==> config.mk <==
export PLATFORM = ihp-sg13g2
export DESIGN_NAME = axi_lite_decoder_1to2
export DESIGN_NICKNAME = d
export VERILOG_FILES = /design/src/rtl/axi_lite_decoder_1to2.sv
export SDC_FILE = /design/constraint.sdc
export NUM_CORES = 1
export LEC_CHECK = 0
export BUFFER_PORTS_ARGS = -buffer_cell sg13g2_buf_2
export CAP_MARGIN = 30
export CORE_ASPECT_RATIO = 0.8
export CORE_MARGIN = 22
export CORE_UTILIZATION = 46
export CTS_CLUSTER_SIZE = 4
export DETAILED_ROUTE_END_ITERATION = 16
export PLACE_DENSITY = 0.83
export REMOVE_ABC_BUFFERS = 1
export SLEW_MARGIN = 10
export SYNTH_ARGS = -nofsm -noshare
export SYNTH_HDL_FRONTEND = slang
export SYNTH_SLANG_ARGS = --single-unit
==> constraint.sdc <==
create_clock -name clk -period 1.3 [get_ports clk]
set_input_delay 0.13 -clock clk [delete_from_list [all_inputs] [get_ports clk]]
set_output_delay 0.13 -clock clk [all_outputs]
set_load 0.02 [all_outputs]
==> src/rtl/axi_lite_decoder_1to2.sv <==
// axi_lite_decoder_1to2: routes one AXI4-Lite transaction at a time from one master to one of two slaves, with decode-error and timeout handling.
module axi_lite_decoder_1to2 #(
    parameter logic [31:0] S0_BASE   = 32'h0000_0000,
    parameter logic [31:0] S0_MASK   = 32'hFFFF_0000,
    parameter logic [31:0] S1_BASE   = 32'h0200_0000,
    parameter logic [31:0] S1_MASK   = 32'hFFFF_FFF0,
    parameter logic [31:0] ERR_RDATA = 32'hDEAD_BEEF,
    parameter int          TIMEOUT   = 255
) (
    input  logic        clk,
    input  logic        resetn,
    input  logic        mem_axi_awvalid,
    output logic        mem_axi_awready,
    input  logic [31:0] mem_axi_awaddr,
    input  logic [2:0]  mem_axi_awprot,
    input  logic        mem_axi_wvalid,
    output logic        mem_axi_wready,
    input  logic [31:0] mem_axi_wdata,
    input  logic [3:0]  mem_axi_wstrb,
    output logic        mem_axi_bvalid,
    input  logic        mem_axi_bready,
    input  logic        mem_axi_arvalid,
    output logic        mem_axi_arready,
    input  logic [31:0] mem_axi_araddr,
    input  logic [2:0]  mem_axi_arprot,
    output logic        mem_axi_rvalid,
    input  logic        mem_axi_rready,
    output logic [31:0] mem_axi_rdata,
    output logic        s0_axi_awvalid,
    input  logic        s0_axi_awready,
    output logic [31:0] s0_axi_awaddr,
    output logic [2:0]  s0_axi_awprot,
    output logic        s0_axi_wvalid,
    input  logic        s0_axi_wready,
    output logic [31:0] s0_axi_wdata,
    output logic [3:0]  s0_axi_wstrb,
    input  logic        s0_axi_bvalid,
    output logic        s0_axi_bready,
    output logic        s0_axi_arvalid,
    input  logic        s0_axi_arready,
    output logic [31:0] s0_axi_araddr,
    output logic [2:0]  s0_axi_arprot,
    input  logic        s0_axi_rvalid,
    output logic        s0_axi_rready,
    input  logic [31:0] s0_axi_rdata,
    output logic        s1_axi_awvalid,
    input  logic        s1_axi_awready,
    output logic [31:0] s1_axi_awaddr,
    output logic [2:0]  s1_axi_awprot,
    output logic        s1_axi_wvalid,
    input  logic        s1_axi_wready,
    output logic [31:0] s1_axi_wdata,
    output logic [3:0]  s1_axi_wstrb,
    input  logic        s1_axi_bvalid,
    output logic        s1_axi_bready,
    output logic        s1_axi_arvalid,
    input  logic        s1_axi_arready,
    output logic [31:0] s1_axi_araddr,
    output logic [2:0]  s1_axi_arprot,
    input  logic        s1_axi_rvalid,
    output logic        s1_axi_rready,
    input  logic [31:0] s1_axi_rdata,
    output logic        decerr_pulse,
    output logic        timeout_pulse
);
    localparam int CW = $clog2(TIMEOUT + 1);
    localparam logic [CW-1:0] CNT_MAX = CW'(TIMEOUT);

    typedef enum logic [2:0] {IDLE, W_DATA, W_FWD, W_RESP, B_OUT, R_FWD, R_RESP, R_OUT} state_t;
    typedef enum logic [1:0] {SEL_S0, SEL_S1, SEL_ERR} sel_t;

    state_t state;
    sel_t sel;
    logic [31:0] addr, wdata, rdata;
    logic [2:0] prot;
    logic [3:0] wstrb;
    logic aw_pend, w_pend, expired, on0, on1;
    logic sel_awready, sel_wready, sel_bvalid, sel_arready, sel_rvalid;
    logic [31:0] sel_rdata;
    logic [CW-1:0] cnt;

    function automatic sel_t decode(input logic [31:0] a);
        return ((a & S0_MASK) == S0_BASE) ? SEL_S0 : ((a & S1_MASK) == S1_BASE) ? SEL_S1 : SEL_ERR;
    endfunction

    // At the timeout cycle every downstream valid/ready is already withdrawn, so no handshake can race the abort.
    assign expired = (cnt == CNT_MAX) && (state inside {W_FWD, W_RESP, R_FWD, R_RESP});
    assign on0 = sel == SEL_S0 && cnt != CNT_MAX;
    assign on1 = sel == SEL_S1 && cnt != CNT_MAX;

    assign mem_axi_awready = state == IDLE;
    assign mem_axi_arready = state == IDLE && !mem_axi_awvalid;
    assign mem_axi_wready  = state == W_DATA;
    assign mem_axi_bvalid  = state == B_OUT;
    assign mem_axi_rvalid  = state == R_OUT;
    assign mem_axi_rdata   = rdata;

    assign s0_axi_awvalid = on0 && state == W_FWD && aw_pend;
    assign s0_axi_wvalid  = on0 && state == W_FWD && w_pend;
    assign s0_axi_bready  = on0 && state == W_RESP;
    assign s0_axi_arvalid = on0 && state == R_FWD;
    assign s0_axi_rready  = on0 && state == R_RESP;
    assign s1_axi_awvalid = on1 && state == W_FWD && aw_pend;
    assign s1_axi_wvalid  = on1 && state == W_FWD && w_pend;
    assign s1_axi_bready  = on1 && state == W_RESP;
    assign s1_axi_arvalid = on1 && state == R_FWD;
    assign s1_axi_rready  = on1 && state == R_RESP;

    assign s0_axi_awaddr = addr;
    assign s1_axi_awaddr = addr;
    assign s0_axi_araddr = addr;
    assign s1_axi_araddr = addr;
    assign s0_axi_awprot = prot;
    assign s1_axi_awprot = prot;
    assign s0_axi_arprot = prot;
    assign s1_axi_arprot = prot;
    assign s0_axi_wdata  = wdata;
    assign s1_axi_wdata  = wdata;
    assign s0_axi_wstrb  = wstrb;
    assign s1_axi_wstrb  = wstrb;

    assign sel_awready = (sel == SEL_S1) ? s1_axi_awready : s0_axi_awready;
    assign sel_wready  = (sel == SEL_S1) ? s1_axi_wready  : s0_axi_wready;
    assign sel_bvalid  = (sel == SEL_S1) ? s1_axi_bvalid  : s0_axi_bvalid;
    assign sel_arready = (sel == SEL_S1) ? s1_axi_arready : s0_axi_arready;
    assign sel_rvalid  = (sel == SEL_S1) ? s1_axi_rvalid  : s0_axi_rvalid;
    assign sel_rdata   = (sel == SEL_S1) ? s1_axi_rdata   : s0_axi_rdata;

    always_ff @(posedge clk or negedge resetn) begin
        if (!resetn) begin
            state <= IDLE;
            sel <= SEL_ERR;
            addr <= '0;
            prot <= '0;
            wdata <= '0;
            wstrb <= '0;
            rdata <= '0;
            aw_pend <= 1'b0;
            w_pend <= 1'b0;
            cnt <= '0;
            decerr_pulse <= 1'b0;
            timeout_pulse <= 1'b0;
        end else begin
            decerr_pulse <= 1'b0;
            timeout_pulse <= 1'b0;
            if (state inside {W_FWD, W_RESP, R_FWD, R_RESP}) cnt <= cnt + 1'b1;
            if (expired) begin
                timeout_pulse <= 1'b1;
                aw_pend <= 1'b0;
                w_pend <= 1'b0;
                state <= (state == W_FWD || state == W_RESP) ? B_OUT : R_OUT;
                if (state == R_FWD || state == R_RESP) rdata <= ERR_RDATA;
            end else begin
                case (state)
                    IDLE:
                        if (mem_axi_awvalid) begin
                            addr <= mem_axi_awaddr;
                            prot <= mem_axi_awprot;
                            sel <= decode(mem_axi_awaddr);
                            state <= W_DATA;
                        end else if (mem_axi_arvalid) begin
                            addr <= mem_axi_araddr;
                            prot <= mem_axi_arprot;
                            sel <= decode(mem_axi_araddr);
                            cnt <= '0;
                            if (decode(mem_axi_araddr) == SEL_ERR) begin
                                rdata <= ERR_RDATA;
                                decerr_pulse <= 1'b1;
                                state <= R_OUT;
                            end else begin
                                state <= R_FWD;
                            end
                        end
                    W_DATA:
                        if (mem_axi_wvalid) begin
                            wdata <= mem_axi_wdata;
                            wstrb <= mem_axi_wstrb;
                            cnt <= '0;
                            aw_pend <= sel != SEL_ERR;
                            w_pend <= sel != SEL_ERR;
                            decerr_pulse <= sel == SEL_ERR;
                            state <= (sel == SEL_ERR) ? B_OUT : W_FWD;
                        end
                    W_FWD: begin
                        aw_pend <= aw_pend && !sel_awready;
                        w_pend <= w_pend && !sel_wready;
                        if ((!aw_pend || sel_awready) && (!w_pend || sel_wready)) state <= W_RESP;
                    end
                    W_RESP: if (sel_bvalid) state <= B_OUT;
                    B_OUT: if (mem_axi_bready) state <= IDLE;
                    R_FWD: if (sel_arready) state <= R_RESP;
                    R_RESP:
                        if (sel_rvalid) begin
                            rdata <= sel_rdata;
                            state <= R_OUT;
                        end
                    R_OUT: if (mem_axi_rready) state <= IDLE;
                    default: state <= IDLE;
                endcase
            end
        end
    end
endmodule
# --- After elaboration in Yosys (flattened, before gate mapping) ---
# Cells that the tools add are included.
word_totals:
  latch_bits: 0
  ram_bits: 0
  rom_bits: 0
  input_bits: 187
  word_cells: 137
  register_bits: 120
  mem_count: 0
op_classes:
  addsub: 1
  muxes: 55
  n_eq_ne: 27
  n_reduce_logical: 41
  order_cmp: 0
  multipliers: 0
  div_mod_pow: 0
  n_bitwise: 1
  n_shift: 0
op_table:
  columns: ["op", "count"]
  rows:
  - ["$mux W32", 9]
  - ["$logic_not A32 Y1", 2]
  - ["$pmux W32 S2", 1]
  - ["$eq A28 B22 Y1 const B", 2]
  - ["$mux W8", 5]
  - ["$mux W3", 13]
  - ["$pmux W3 S8", 1]
  - ["$logic_and A1 B1 Y1", 19]
  - ["$mux W2", 8]
  - ["$pmux W8 S2", 1]
  - ["$mux W1", 14]
  - ["$eq A3 B3 Y1 const B", 4]
  - ["$ne A3 B1 Y1 const B", 4]
  - ["$ne A3 B2 Y1 const B", 3]
  - ["$ne A3 B3 Y1 const B", 3]
  - ["$add A8 B1 Y8 const B", 1]
  - ["$eq A8 B8 Y1 const B", 1]
  - ["$ne A8 B8 Y1 const B", 1]
  - ["$reduce_and A8 Y1", 1]
  - ["$eq A3 B2 Y1 const B", 2]
  - ["$pmux W1 S2", 3]
  - ["$reduce_and A3 Y1", 2]
  - ["$reduce_and A6 Y1", 1]
  - ["$reduce_bool A3 Y1", 2]
  - ["other kinds (14)", 22]

# --- Longest topological paths before layout ---
# Gate-level depths: netlist (run 1).
depth:
  ltp_word: 9
  ltp_mapped: 10
  depth_no_buf: 7

# --- Worst setup path after synthesis (run 1) ---
# OpenSTA, ideal clock, no wires.
synth_timing:
  kind: "reg2reg"
  start: "reg state[0]"
  end: "reg wdata[10], in the netlist s0_axi_wdata[10]"
  arrival_time_ns: 1.221
  setup_time_ns: 0.122
  stages_incl_launch_ff: 9
  t_required_ns: 1.178
  setup_slack_ns: -0.043
  path_cell_list: "dfrbpq_1 -> buf_8 -> inv_1 -> nor3_1 -> and2_1 -> buf_1 -> buf_4 -> buf_2 -> mux2_1"
synth_rtl:
  columns: ["element", "line_no", "text"]
  rows:
  - ["start: declaration", "72", "state_t state;"]
  - ["start signal: assignment", "151", "state <= (state == W_FWD || state == W_RESP) ? B_OUT : R_OUT;"]
  - ["start signal: assignment", "182", "state <= (sel == SEL_ERR) ? B_OUT : W_FWD;"]
  - ["$eq A3 B1 Y1", null, null]
  - ["named net mem_axi_wready", "17", "output logic mem_axi_wready,"]
  - ["$reduce_and A3 Y1 (no line)", null, null]
  - ["end signal: assignment", "176", "wdata <= mem_axi_wdata;"]
  - ["end: declaration", "74", "logic [31:0] addr, wdata, rdata;"]
# The timed path passes the listed nets, and every way through them passes these cells.
# A chain may end at the register's enable or synchronous reset.

# --- Worst setup path after layout (run 1) ---
layout_timing:
  start: "reg cnt[3]"
  end: "out s1_axi_rready"
layout_between:
  elab_chain_cells: 3
layout_lines:
  columns: ["element", "line_no", "text"]
  rows:
  - ["start: declaration", "80", "logic [CW-1:0] cnt;"]
  - ["start signal: assignment", "146", "if (state inside {W_FWD, W_RESP, R_FWD, R_RESP}) cnt <= cnt + 1'b1;"]
  - ["$ne A8 B8 Y1", "89", "assign on1 = sel == SEL_S1 && cnt != CNT_MAX;"]
  - ["$logic_and A1 B1 Y1", "89", null]
  - ["$logic_and A1 B1 Y1", "107", "assign s1_axi_rready = on1 && state == R_RESP;"]
  - ["end: declaration", "61", "output logic s1_axi_rready,"]
# Every way passes these cells.

==> metrics.yaml, run 1 <==
placed_design:
  place_worst_setup_slack_ns: -0.366
  io_buffer_count: 447
  gp_congestion: 0.678
  place_area_sq_mm: 0.0159
  hpwl_um: 33800
sta:
  period_needed_ns: 1.38
  fin_ws_ns: -0.0847
  setup_tns_ns: -0.670
  hold_viol_final: 0
  maxSlewHeadroom_pct: 89.2
  worst_slew_pin_slew_ns: 0.270
  finClkSkew_ns: 0.0142
  min_period_over_period_pct: 107
  maxSlewViolCount: 0
  fmax_ghz: 0.722
  finalSetupViolCount: 10
  grt_setup_unrepaired: "true"
  drv_fanout: 1
power:
  power_density_mw_per_mm2: 1130
  p_leak_nw: 653
  peakVddDrop_mv: 12.7
route:
  wl_metal4_um: 2710
  wl_um: 47300
  via_count: 7747
  vias_per_cell: 5.91
  wl_metal3_um: 22100
  avgRoutedWirePerCell_um: 36.1
  top_layer: "Metal5"
  wirelength_metal2_um: 22200
  dr.pass1.iters: 5
  drtIter0Drc: 592
  drc: 0
  route.antenna.remaining_nets: 0
finish:
  nNetsFinal: 1492
  fillCellCount: 1087
  antenna_cells: 0
  syn_to_final_growth_pct: 55.1
  layout-drive-gt1-share_pct: 44.8
  multi_input_area_sq_mm: 0.00465
  ff_latch_area_sq_mm: 0.00590
  fin_area_sq_mm: 0.0189
die:
  die_h_um: 190
  num_tap_cells: 0
  num_rows: 38
  fp.dieW_um: 226
  core_sq_mm: 0.0261
  dieArea_sq_mm: 0.0428
  io_pins: 448
  initial_core_util_pct: 46.8
clocking:
  path_clk_slew_ns: 0.02
  clock_latency_ns: 0.37
  h-tree-depth: 5
  cts_made_buffers: 49
  cts_tree: "done"
  cts-root-buf: "buf_8"
  cts_buffer_depth: 3
  cts_num_sinks: 120
synth:
  synth.top_cells.by_count: "buf_1, dfrbpq_1, a21oi_1"
  ys_seq_area_share_pct: 48.2
  avgSynthCellArea_sq_um: 15.6
  synthesis.area_sq_mm: 0.0122
  netlist_instances: 780
  synth-simple-area-share_pct: 16.2
  yosysWarningCount: 1
  yosysMostFrequentCell: "buf_1"
  synthTopCellsByArea: "dfrbpq_1, buf_1, mux2_1"
  synth_comb_area_leader: "simple AND/OR/NAND/NOR gates"
  synth_ff_type: "dfrbpq_1"
  synth_xor_area_share_pct: 0.953
  yosysTopAreaCell: "dfrbpq_1"
  ys_types: 34
  synth_top_area_share_pct: 48.2
  synth-compound-area-share_pct: 11.3
  synthMuxAreaShare_pct: 8.93
  ys_ff_latch: 120
min_path:
  hold_class: "in -> async"
run_status:
  status: "finished with violations"
  violations: "fanout limit, setup timing"
critical_path:
  critPathArrivalTime_ns: 1.25
  path_class: "reg -> out"
  worstSetupStartpointType: "flip-flop"
  end_kind: "output pin"
  cp_max_fo: 5
  cp_data_required_time_ns: 1.17
global_route:
  grt_pass1_vias: 7613
  grtUsageTotal_pct: 13.6
  grt_overflow_total: 0
  grt_start_max_net_pins: 17
  grt_pass1_wl_um: 63400
  antenna_found_initial: 0
job:
  maxCapViolCount: 0
## critical path, cell delays in order, from the launching register on
cell and delay (ns):
dfrbpq_2 0.18, nand4_1 0.11, buf_2 0.11, or2_1 0.14
buf_2 0.10, nand2_2 0.08, nor2_1 0.05, buf_2 0.11
## final timing paths
kind	start	endpoint	slack [ns]	cells past startpoint
min in group clk	mem_axi_awaddr[3]	s0_axi_araddr[3]	0.03	4
hold / removal	resetn	state[2]	0.03	1
setup reg to reg	cnt[3]	mem_axi_rdata[4]	0	11
hold reg to reg	mem_axi_rdata[21]	mem_axi_rdata[21]	0.29	2
max in group asynchronous	resetn	cnt[4]	0.77	3
setup / recovery	cnt[3]	s1_axi_rready	-0.08	7
## repair_timing
item	CTS	global route
setup buffers	7	14
endpoints found under the hold margin	50	5
hold buffers	52	7
pin swaps	10	11
endpoints found under the setup margin	48	74
resized for setup	34	31
## layout make-up
class,count,share of cell area [%]
clock buffers,49,7.96
clock inverters,8,0.230
inverters,32,0.998
multi-input cells,440,24.6
flip-flops and latches,120,31.2
repair buffers,662,35.0
## cell usage in the layout (no fill, tap or decap), types with 3 or more instances in the layout
cell type | synthesis | layout
a21o_1 | 13 | 13
a21oi_1 | 72 | 68
a21oi_2 | 7 | 11
a22oi_1 | 5 | 5
and2_1 | 38 | 37
and3_1 | 5 | 5
buf_1 | 161 | 109
buf_16 | 0 | 17
buf_2 | 13 | 464
buf_4 | 6 | 8
buf_8 | 8 | 54
dfrbpq_1 | 120 | 110
dfrbpq_2 | 0 | 10
dlygate4sd3_1 | 0 | 59
inv_1 | 30 | 36
mux2_1 | 60 | 60
nand2_1 | 65 | 64
nand3_1 | 9 | 9
nand3b_1 | 3 | 3
nand4_1 | 10 | 10
nor2_1 | 54 | 46
nor2_2 | 2 | 10
nor2b_1 | 5 | 5
nor3_1 | 15 | 11
nor3_2 | 1 | 5
nor4_1 | 13 | 13
o21ai_1 | 43 | 43
or2_1 | 5 | 5
xnor2_1 | 3 | 3
xor2_1 | 5 | 5
## report_power, final
group	switching (W)	total [W]	internal, W
Clock	0.00153	0.00519	0.00366
Sequential	0.00102	0.00814	0.00711
Combinational	0.00465	0.00797	0.00332
## registers in the layout, indices dropped and copies added (netlist names)
name / flops
w_pend: 1
sel: 2
timeout_pulse: 1
s0_axi_araddr: 32
s0_axi_wstrb: 4
s0_axi_wdata: 32
state: 3
aw_pend: 1
cnt: 8
decerr_pulse: 1
s0_axi_arprot: 3
mem_axi_rdata: 32
## logic make-up after synthesis
family / Yosys count
compound gates: 141
xor+xnor: 8
buf+inv: 220
flops: 120
mux: 60
simple gates: 231
## routing by layer
| layer | vias up | track usage, % |
|---|---|---|
| Metal2 | 3679 | 31.3 |
| Metal1 | 3611 | - |
| Metal3 | 435 | 23.1 |
| Metal4 | 22 | 0.496 |
| Metal5 | - | 0.291 |
## stage by stage
stage          hold WS (ns)  cells  total power (W)  utilization (%)
2_1_floorplan         0.227    592           0.0114                -
3_3_place_gp          0.276   1174           0.0151             61.0
3_5_place_dp          0.281   1175           0.0153             61.0
4_1_cts            0.000336   1290           0.0207             71.0
5_1_grt              0.0128   1311           0.0221             72.5
6_report             0.0259   1311           0.0213             72.5
Power figures use the tool's default switching activity.
==> run 2, diff against run 1 <==
--- a/config.mk
+++ b/config.mk
@@ -8,7 +8,7 @@
 export BUFFER_PORTS_ARGS = -buffer_cell sg13g2_buf_2
 export CAP_MARGIN = 30
 export CORE_ASPECT_RATIO = 0.8
-export CORE_MARGIN = 22
+export CORE_MARGIN = 20
 export CORE_UTILIZATION = 46
 export CTS_CLUSTER_SIZE = 4
 export DETAILED_ROUTE_END_ITERATION = 16
==> run 2 against run 1 <==
Effect of this change:
- the run still ends with fanout limit, setup timing unresolved
- register-to-register slack about the same
- worst hold slack worse by 0.014 ns
- core utilization up 0.072 points
- critical path depth down 1
- first-iteration DRC count up 12%
- total power down 1.0%
- sequential power about the same
- cell count down 2.9%
- via count down 3.6%
- non-clock buffer count down 38
- combinational power down 2%
- critical path type unchanged
==> metrics.yaml, run 2 (synthesis gave the netlist of run 1 again) <==
clocking:
  clock_latency_ns: 0.37
  cts_tree: "done"
  cts-root-buf: "buf_8"
  path_clk_slew_ns: 0.02
  cts_num_sinks: 120
  h-tree-depth: 5
  cts_buffer_depth: 3
  cts_made_buffers: 49
min_path:
  hold_class: "in -> reg"
  hold-path-cell-count: 3
  hold_end: "s0_axi_araddr[3]"
  hp-start: "mem_axi_araddr[3]"
global_route:
  antenna_found_initial: 0
  grt_overflow_total: 0
  grt_pass1_wl_um: 60300
  grt_start_max_net_pins: 17
  grtUsageTotal_pct: 13.4
  grt_pass1_vias: 7387
sta:
  maxSlewViolCount: 0
  min_period_over_period_pct: 103
  hold_viol_final: 0
  finalSetupViolCount: 7
  period_needed_ns: 1.33
  fin_ws_ns: -0.0333
  grt_setup_unrepaired: "true"
  worst_slew_pin_slew_ns: 0.308
  fmax_ghz: 0.750
  maxSlewHeadroom_pct: 87.7
  drv_fanout: 1
  finClkSkew_ns: 0.00897
placed_design:
  placedCellCount: 1156
  gp_congestion: 0.694
  io_buffer_count: 447
  hpwl_um: 32600
finish:
  final_cell_mix: "buf_2, dfrbpq_1, buf_1"
  layout-drive-gt1-share_pct: 46.2
  nNetsFinal: 1454
  final_common_cell: "buf_2"
  syn_to_final_growth_pct: 51.2
  antenna_cells: 0
  fillCellCount: 1038
  instances_no_fill: 1273
critical_path:
  path_class: "reg -> out"
  cp_max_fo: 5
  crit-reg2reg-launch: "cnt[2]"
  critPathArrivalTime_ns: 1.20
  end_kind: "output pin"
  rr_endpoint: "mem_axi_rdata[24]"
  cp_data_required_time_ns: 1.17
  worstSetupStartpointType: "flip-flop"
  ff2ff_setup_slack_ns: 0
  r2r_cells: 10
power:
  power_w: 0.0211
  power_density_mw_per_mm2: 1140
  p_leak_nw: 633
  peakVddDrop_mv: 10.0
route:
  route.antenna.remaining_nets: 0
  via_count: 7470
  wl_um: 45100
  avgRoutedWirePerCell_um: 35.5
  vias_per_cell: 5.87
  dr.pass1.iters: 5
  drc: 0
  drtIter0Drc: 663
job:
  maxCapViolCount: 0
die:
  io_pins: 448
  initial_core_util_pct: 48.0
  core_sq_mm: 0.0254
  num_tap_cells: 0
  dieArea_sq_mm: 0.0412
  fp.dieW_um: 222
  num_rows: 37
  die_h_um: 186
run_status:
  violations: "fanout limit, setup timing"
  status: "finished with violations"
run 2: where the power goes:
group / switching, W / internal (W)
clock network: 0.00150 / 0.00366
registers: 0.00101 / 0.00711
logic: 0.00454 / 0.00326
run 2: worst max path at each step:
| stage | depth (start not counted) | slack (ns) | startpoint | endpoint |
|---|---|---|---|---|
| 5_1_grt | 6 | -0.11 | cnt[2] | s0_axi_arvalid |
| 6_report | 6 | -0.03 | cnt[2] | s0_axi_arvalid |
| 4_1_cts | 5 | -0.06 | cnt[5] | s0_axi_arvalid |
| 2_1_floorplan | 3 | -1.06 | mem_axi_arvalid | sel[0] |
| 3_3_place_gp | 10 | -0.21 | mem_axi_araddr[11] | mem_axi_rdata[12] |
| 3_5_place_dp | 10 | -0.21 | mem_axi_araddr[11] | mem_axi_rdata[6] |
run 2: metrics by stage:
stage          setup TNS [ns]  area [sq um]  util (%)  setup WS [ns]  hold WS (ns)
2_1_floorplan          -83.84         10600         -          -1.06         0.227
5_1_grt                 -1.30         18400      72.6         -0.106       0.00722
3_3_place_gp            -5.57         15800      62.1         -0.211         0.275
6_report               -0.138         18400      72.6        -0.0333        0.0114
3_5_place_dp            -5.03         15800      62.1         -0.210         0.279
4_1_cts                -0.198         18100      71.4        -0.0631      0.000225
run 2: worst max-delay path, stage by stage (launching register included):
cell      delay (ns)
dfrbpq_2        0.18
nand4_1         0.17
or2_1           0.18
nand3_1         0.06
buf_4           0.10
nor3_1          0.04
buf_2           0.10
run 2: layer usage:
layer	up-vias	global-route usage, %	routed length, um
Metal5	-	0.0426	66
Metal4	10	1.61	3450
Metal3	423	22.1	21200
Metal2	3494	31.0	20500
Metal1	3543	-	-
run 2: area by class of cell:
type,instances,area [sq um],area share [%]
Multi-Input combinational cell,440,4660,25.3
Sequential cell,120,5890,32.0
Timing Repair Buffer,624,6130,33.3
Clock buffer,49,1500,8.17
Inverter,32,187,1.01
Clock inverter,8,43.5,0.236
run 2: what timing repair did:
action,CTS,global route
hold buffers,45,0
pin swaps,11,11
setup endpoints to repair,16,48
setup buffers,8,10
endpoints found under the hold margin,45,0
resized for setup,13,41
==> run 3, diff against run 2 <==
--- a/config.mk
+++ b/config.mk
@@ -8,11 +8,10 @@
 export BUFFER_PORTS_ARGS = -buffer_cell sg13g2_buf_2
 export CAP_MARGIN = 30
 export CORE_ASPECT_RATIO = 0.8
-export CORE_MARGIN = 20
-export CORE_UTILIZATION = 46
+export CORE_UTILIZATION = 35
 export CTS_CLUSTER_SIZE = 4
 export DETAILED_ROUTE_END_ITERATION = 16
-export PLACE_DENSITY = 0.83
+export PLACE_DENSITY = 0.65
 export REMOVE_ABC_BUFFERS = 1
 export SLEW_MARGIN = 10
 export SYNTH_ARGS = -nofsm -noshare
==> run 3 against run 2 <==
Effect of this change:
- the run still ends with fanout limit, setup timing unresolved
- register-to-register slack worse by 0.09 ns
- flip-flop and latch count unchanged
- global-route usage decreased by 3.2 points
- worst hold slack improved by 0.0064 ns
- critical endpoint is now s1_axi_wvalid
- largest cell class unchanged
==> metrics.yaml, run 3 (synthesis gave the netlist of run 1 again) <==
critical_path:
  slowest_delay_ns: 0.19
  cp_num_cells: 7
  end_kind: "output pin"
  ff2ff_setup_slack_ns: -0.09
  path_class: "reg -> out"
  path_buf_inv: 3
  crit-reg2reg-launch: "state[0]"
  crit_slowest_cell: "dfrbpq_2"
  cp-startpoint: "cnt[2]"
  cp_data_required_time_ns: 1.17
  cpMostUsedCell: "buf_2"
  crit_family: "simple AND/OR/NAND/NOR gates"
  worstSetupStartpointType: "flip-flop"
  cp_max_fo: 5
  worstPathCellList: "nand4_1, buf_2, or2_1, buf_2, nand2_2, nor2_1, buf_2"
  critPathArrivalTime_ns: 1.27
  crit_path_end: "s1_axi_wvalid"
  r2r_cells: 11
  rr_endpoint: "mem_axi_rdata[10]"
sta:
  min_period_over_period_pct: 108
  period_needed_ns: 1.40
  worst_slew_pin_slew_ns: 0.270
  maxSlewViolCount: 0
  grt_setup_unrepaired: "true"
  finClkSkew_ns: 0.0214
  finalSetupViolCount: 23
  drv_fanout: 1
  fmax_ghz: 0.715
  maxSlewHeadroom_pct: 89.2
  fin_ws_ns: -0.0994
  hold_viol_final: 0
job:
  maxCapViolCount: 0
finish:
  antenna_cells: 0
  syn_to_final_growth_pct: 59.5
  final_common_cell: "buf_2"
  fillCellCount: 1783
  instances_no_fill: 1334
  layout-drive-gt1-share_pct: 45.6
  nNetsFinal: 1515
  final_cell_mix: "buf_2, dfrbpq_1, buf_1"
  fin_area_sq_mm: 0.0194
placed_design:
  io_buffer_count: 447
  gp_congestion: 0.671
  place_area_sq_mm: 0.0160
  hpwl_um: 32500
  placedCellCount: 1177
power:
  power_density_mw_per_mm2: 1090
  peakVddDrop_mv: 9.82
  p_leak_nw: 1090
route:
  drc: 0
  avgRoutedWirePerCell_um: 31.4
  drtIter0Drc: 300
  route.antenna.remaining_nets: 0
  via_count: 7204
  wl_um: 41900
  vias_per_cell: 5.40
  dr.pass1.iters: 4
die:
  io_pins: 448
  num_rows: 43
  core_sq_mm: 0.0339
  fp.dieW_um: 244
  die_h_um: 202
  dieArea_sq_mm: 0.0492
  initial_core_util_pct: 36.0
  num_tap_cells: 0
global_route:
  antenna_found_initial: 0
  grt_start_max_net_pins: 17
  grt_pass1_vias: 7638
  grt_pass1_wl_um: 56900
  grt_overflow_total: 0
  grtUsageTotal_pct: 10.2
clocking:
  cts_num_sinks: 120
  path_clk_slew_ns: 0.02
  cts-root-buf: "buf_8"
  cts_made_buffers: 49
  cts_tree: "done"
  h-tree-depth: 5
  clock_latency_ns: 0.37
  cts_buffer_depth: 3
run_status:
  violations: "fanout limit, setup timing"
  status: "finished with violations"
min_path:
  hold_class: "in -> reg"
run 3: cell types whose count changed in the layout (fill, tap and decap cells not counted), sizes merged:
cell and delta:
dlygate4sd3 +30, buf +31
run 3: timing repair:
item,4_1_cts,5_1_grt
hold buffers,47,28
endpoints found under the setup margin,42,115
resized for setup,29,54
setup buffers,12,13
endpoints found under the hold margin,47,17
pin swaps,10,19
run 3: stage by stage:
stage          setup WS [ns]  TNS [ns]  power [W]  hold slack (ns)  utilization, %
2_1_floorplan          -1.06    -83.84     0.0114            0.227               -
3_3_place_gp          -0.159     -4.19     0.0153            0.275            47.2
3_5_place_dp          -0.182     -4.68     0.0154            0.280            47.2
4_1_cts              -0.0699    -0.606     0.0208          0.00190            54.8
5_1_grt               -0.177     -3.98     0.0220        -0.000503            57.4
6_report             -0.0994     -1.37     0.0211           0.0179            57.4
run 3: tightest hold or removal path: stages:
cell and delay [ns]:
buf_2 0.07, a21oi_1 0.09, o21ai_1 0.05
run 3: worst min-delay path by stage:
| stage | endpoint | from | cells past startpoint |
|---|---|---|---|
| 2_1_floorplan | aw_pend | resetn | 0 |
| 3_3_place_gp | mem_axi_rdata[6] | mem_axi_rdata[6] | 2 |
| 3_5_place_dp | mem_axi_rdata[23] | mem_axi_rdata[23] | 2 |
| 4_1_cts | mem_axi_rdata[14] | s1_axi_rdata[14] | 4 |
| 5_1_grt | mem_axi_rdata[11] | s1_axi_rdata[11] | 4 |
| 6_report | s0_axi_araddr[23] | mem_axi_araddr[23] | 3 |
run 3: routing by layer:
layer | track usage, % | wire (um) | part of all wire (%)
Metal5 | 0 | 15 | 0.036
Metal4 | 0.0691 | 826 | 2.0
Metal3 | 19.7 | 21900 | 52
Metal2 | 21.2 | 19200 | 46
run 3: layout make-up:
| class | count | area, sq um | share of cell area (%) |
|---|---|---|---|
| clock buffers | 49 | 1500 | 7.74 |
| flip-flops and latches | 120 | 5890 | 30.3 |
| multi-input cells | 440 | 4720 | 24.3 |
| repair buffers | 685 | 7090 | 36.5 |
| inverters | 32 | 189 | 0.971 |
| clock inverters | 8 | 43.5 | 0.224 |
run 3: power by group:
part	total (W)	internal [W]	switching [W]
clock network	0.00510	0.00366	0.00144
registers	0.00803	0.00711	0.000917
logic	0.00801	0.00352	0.00449
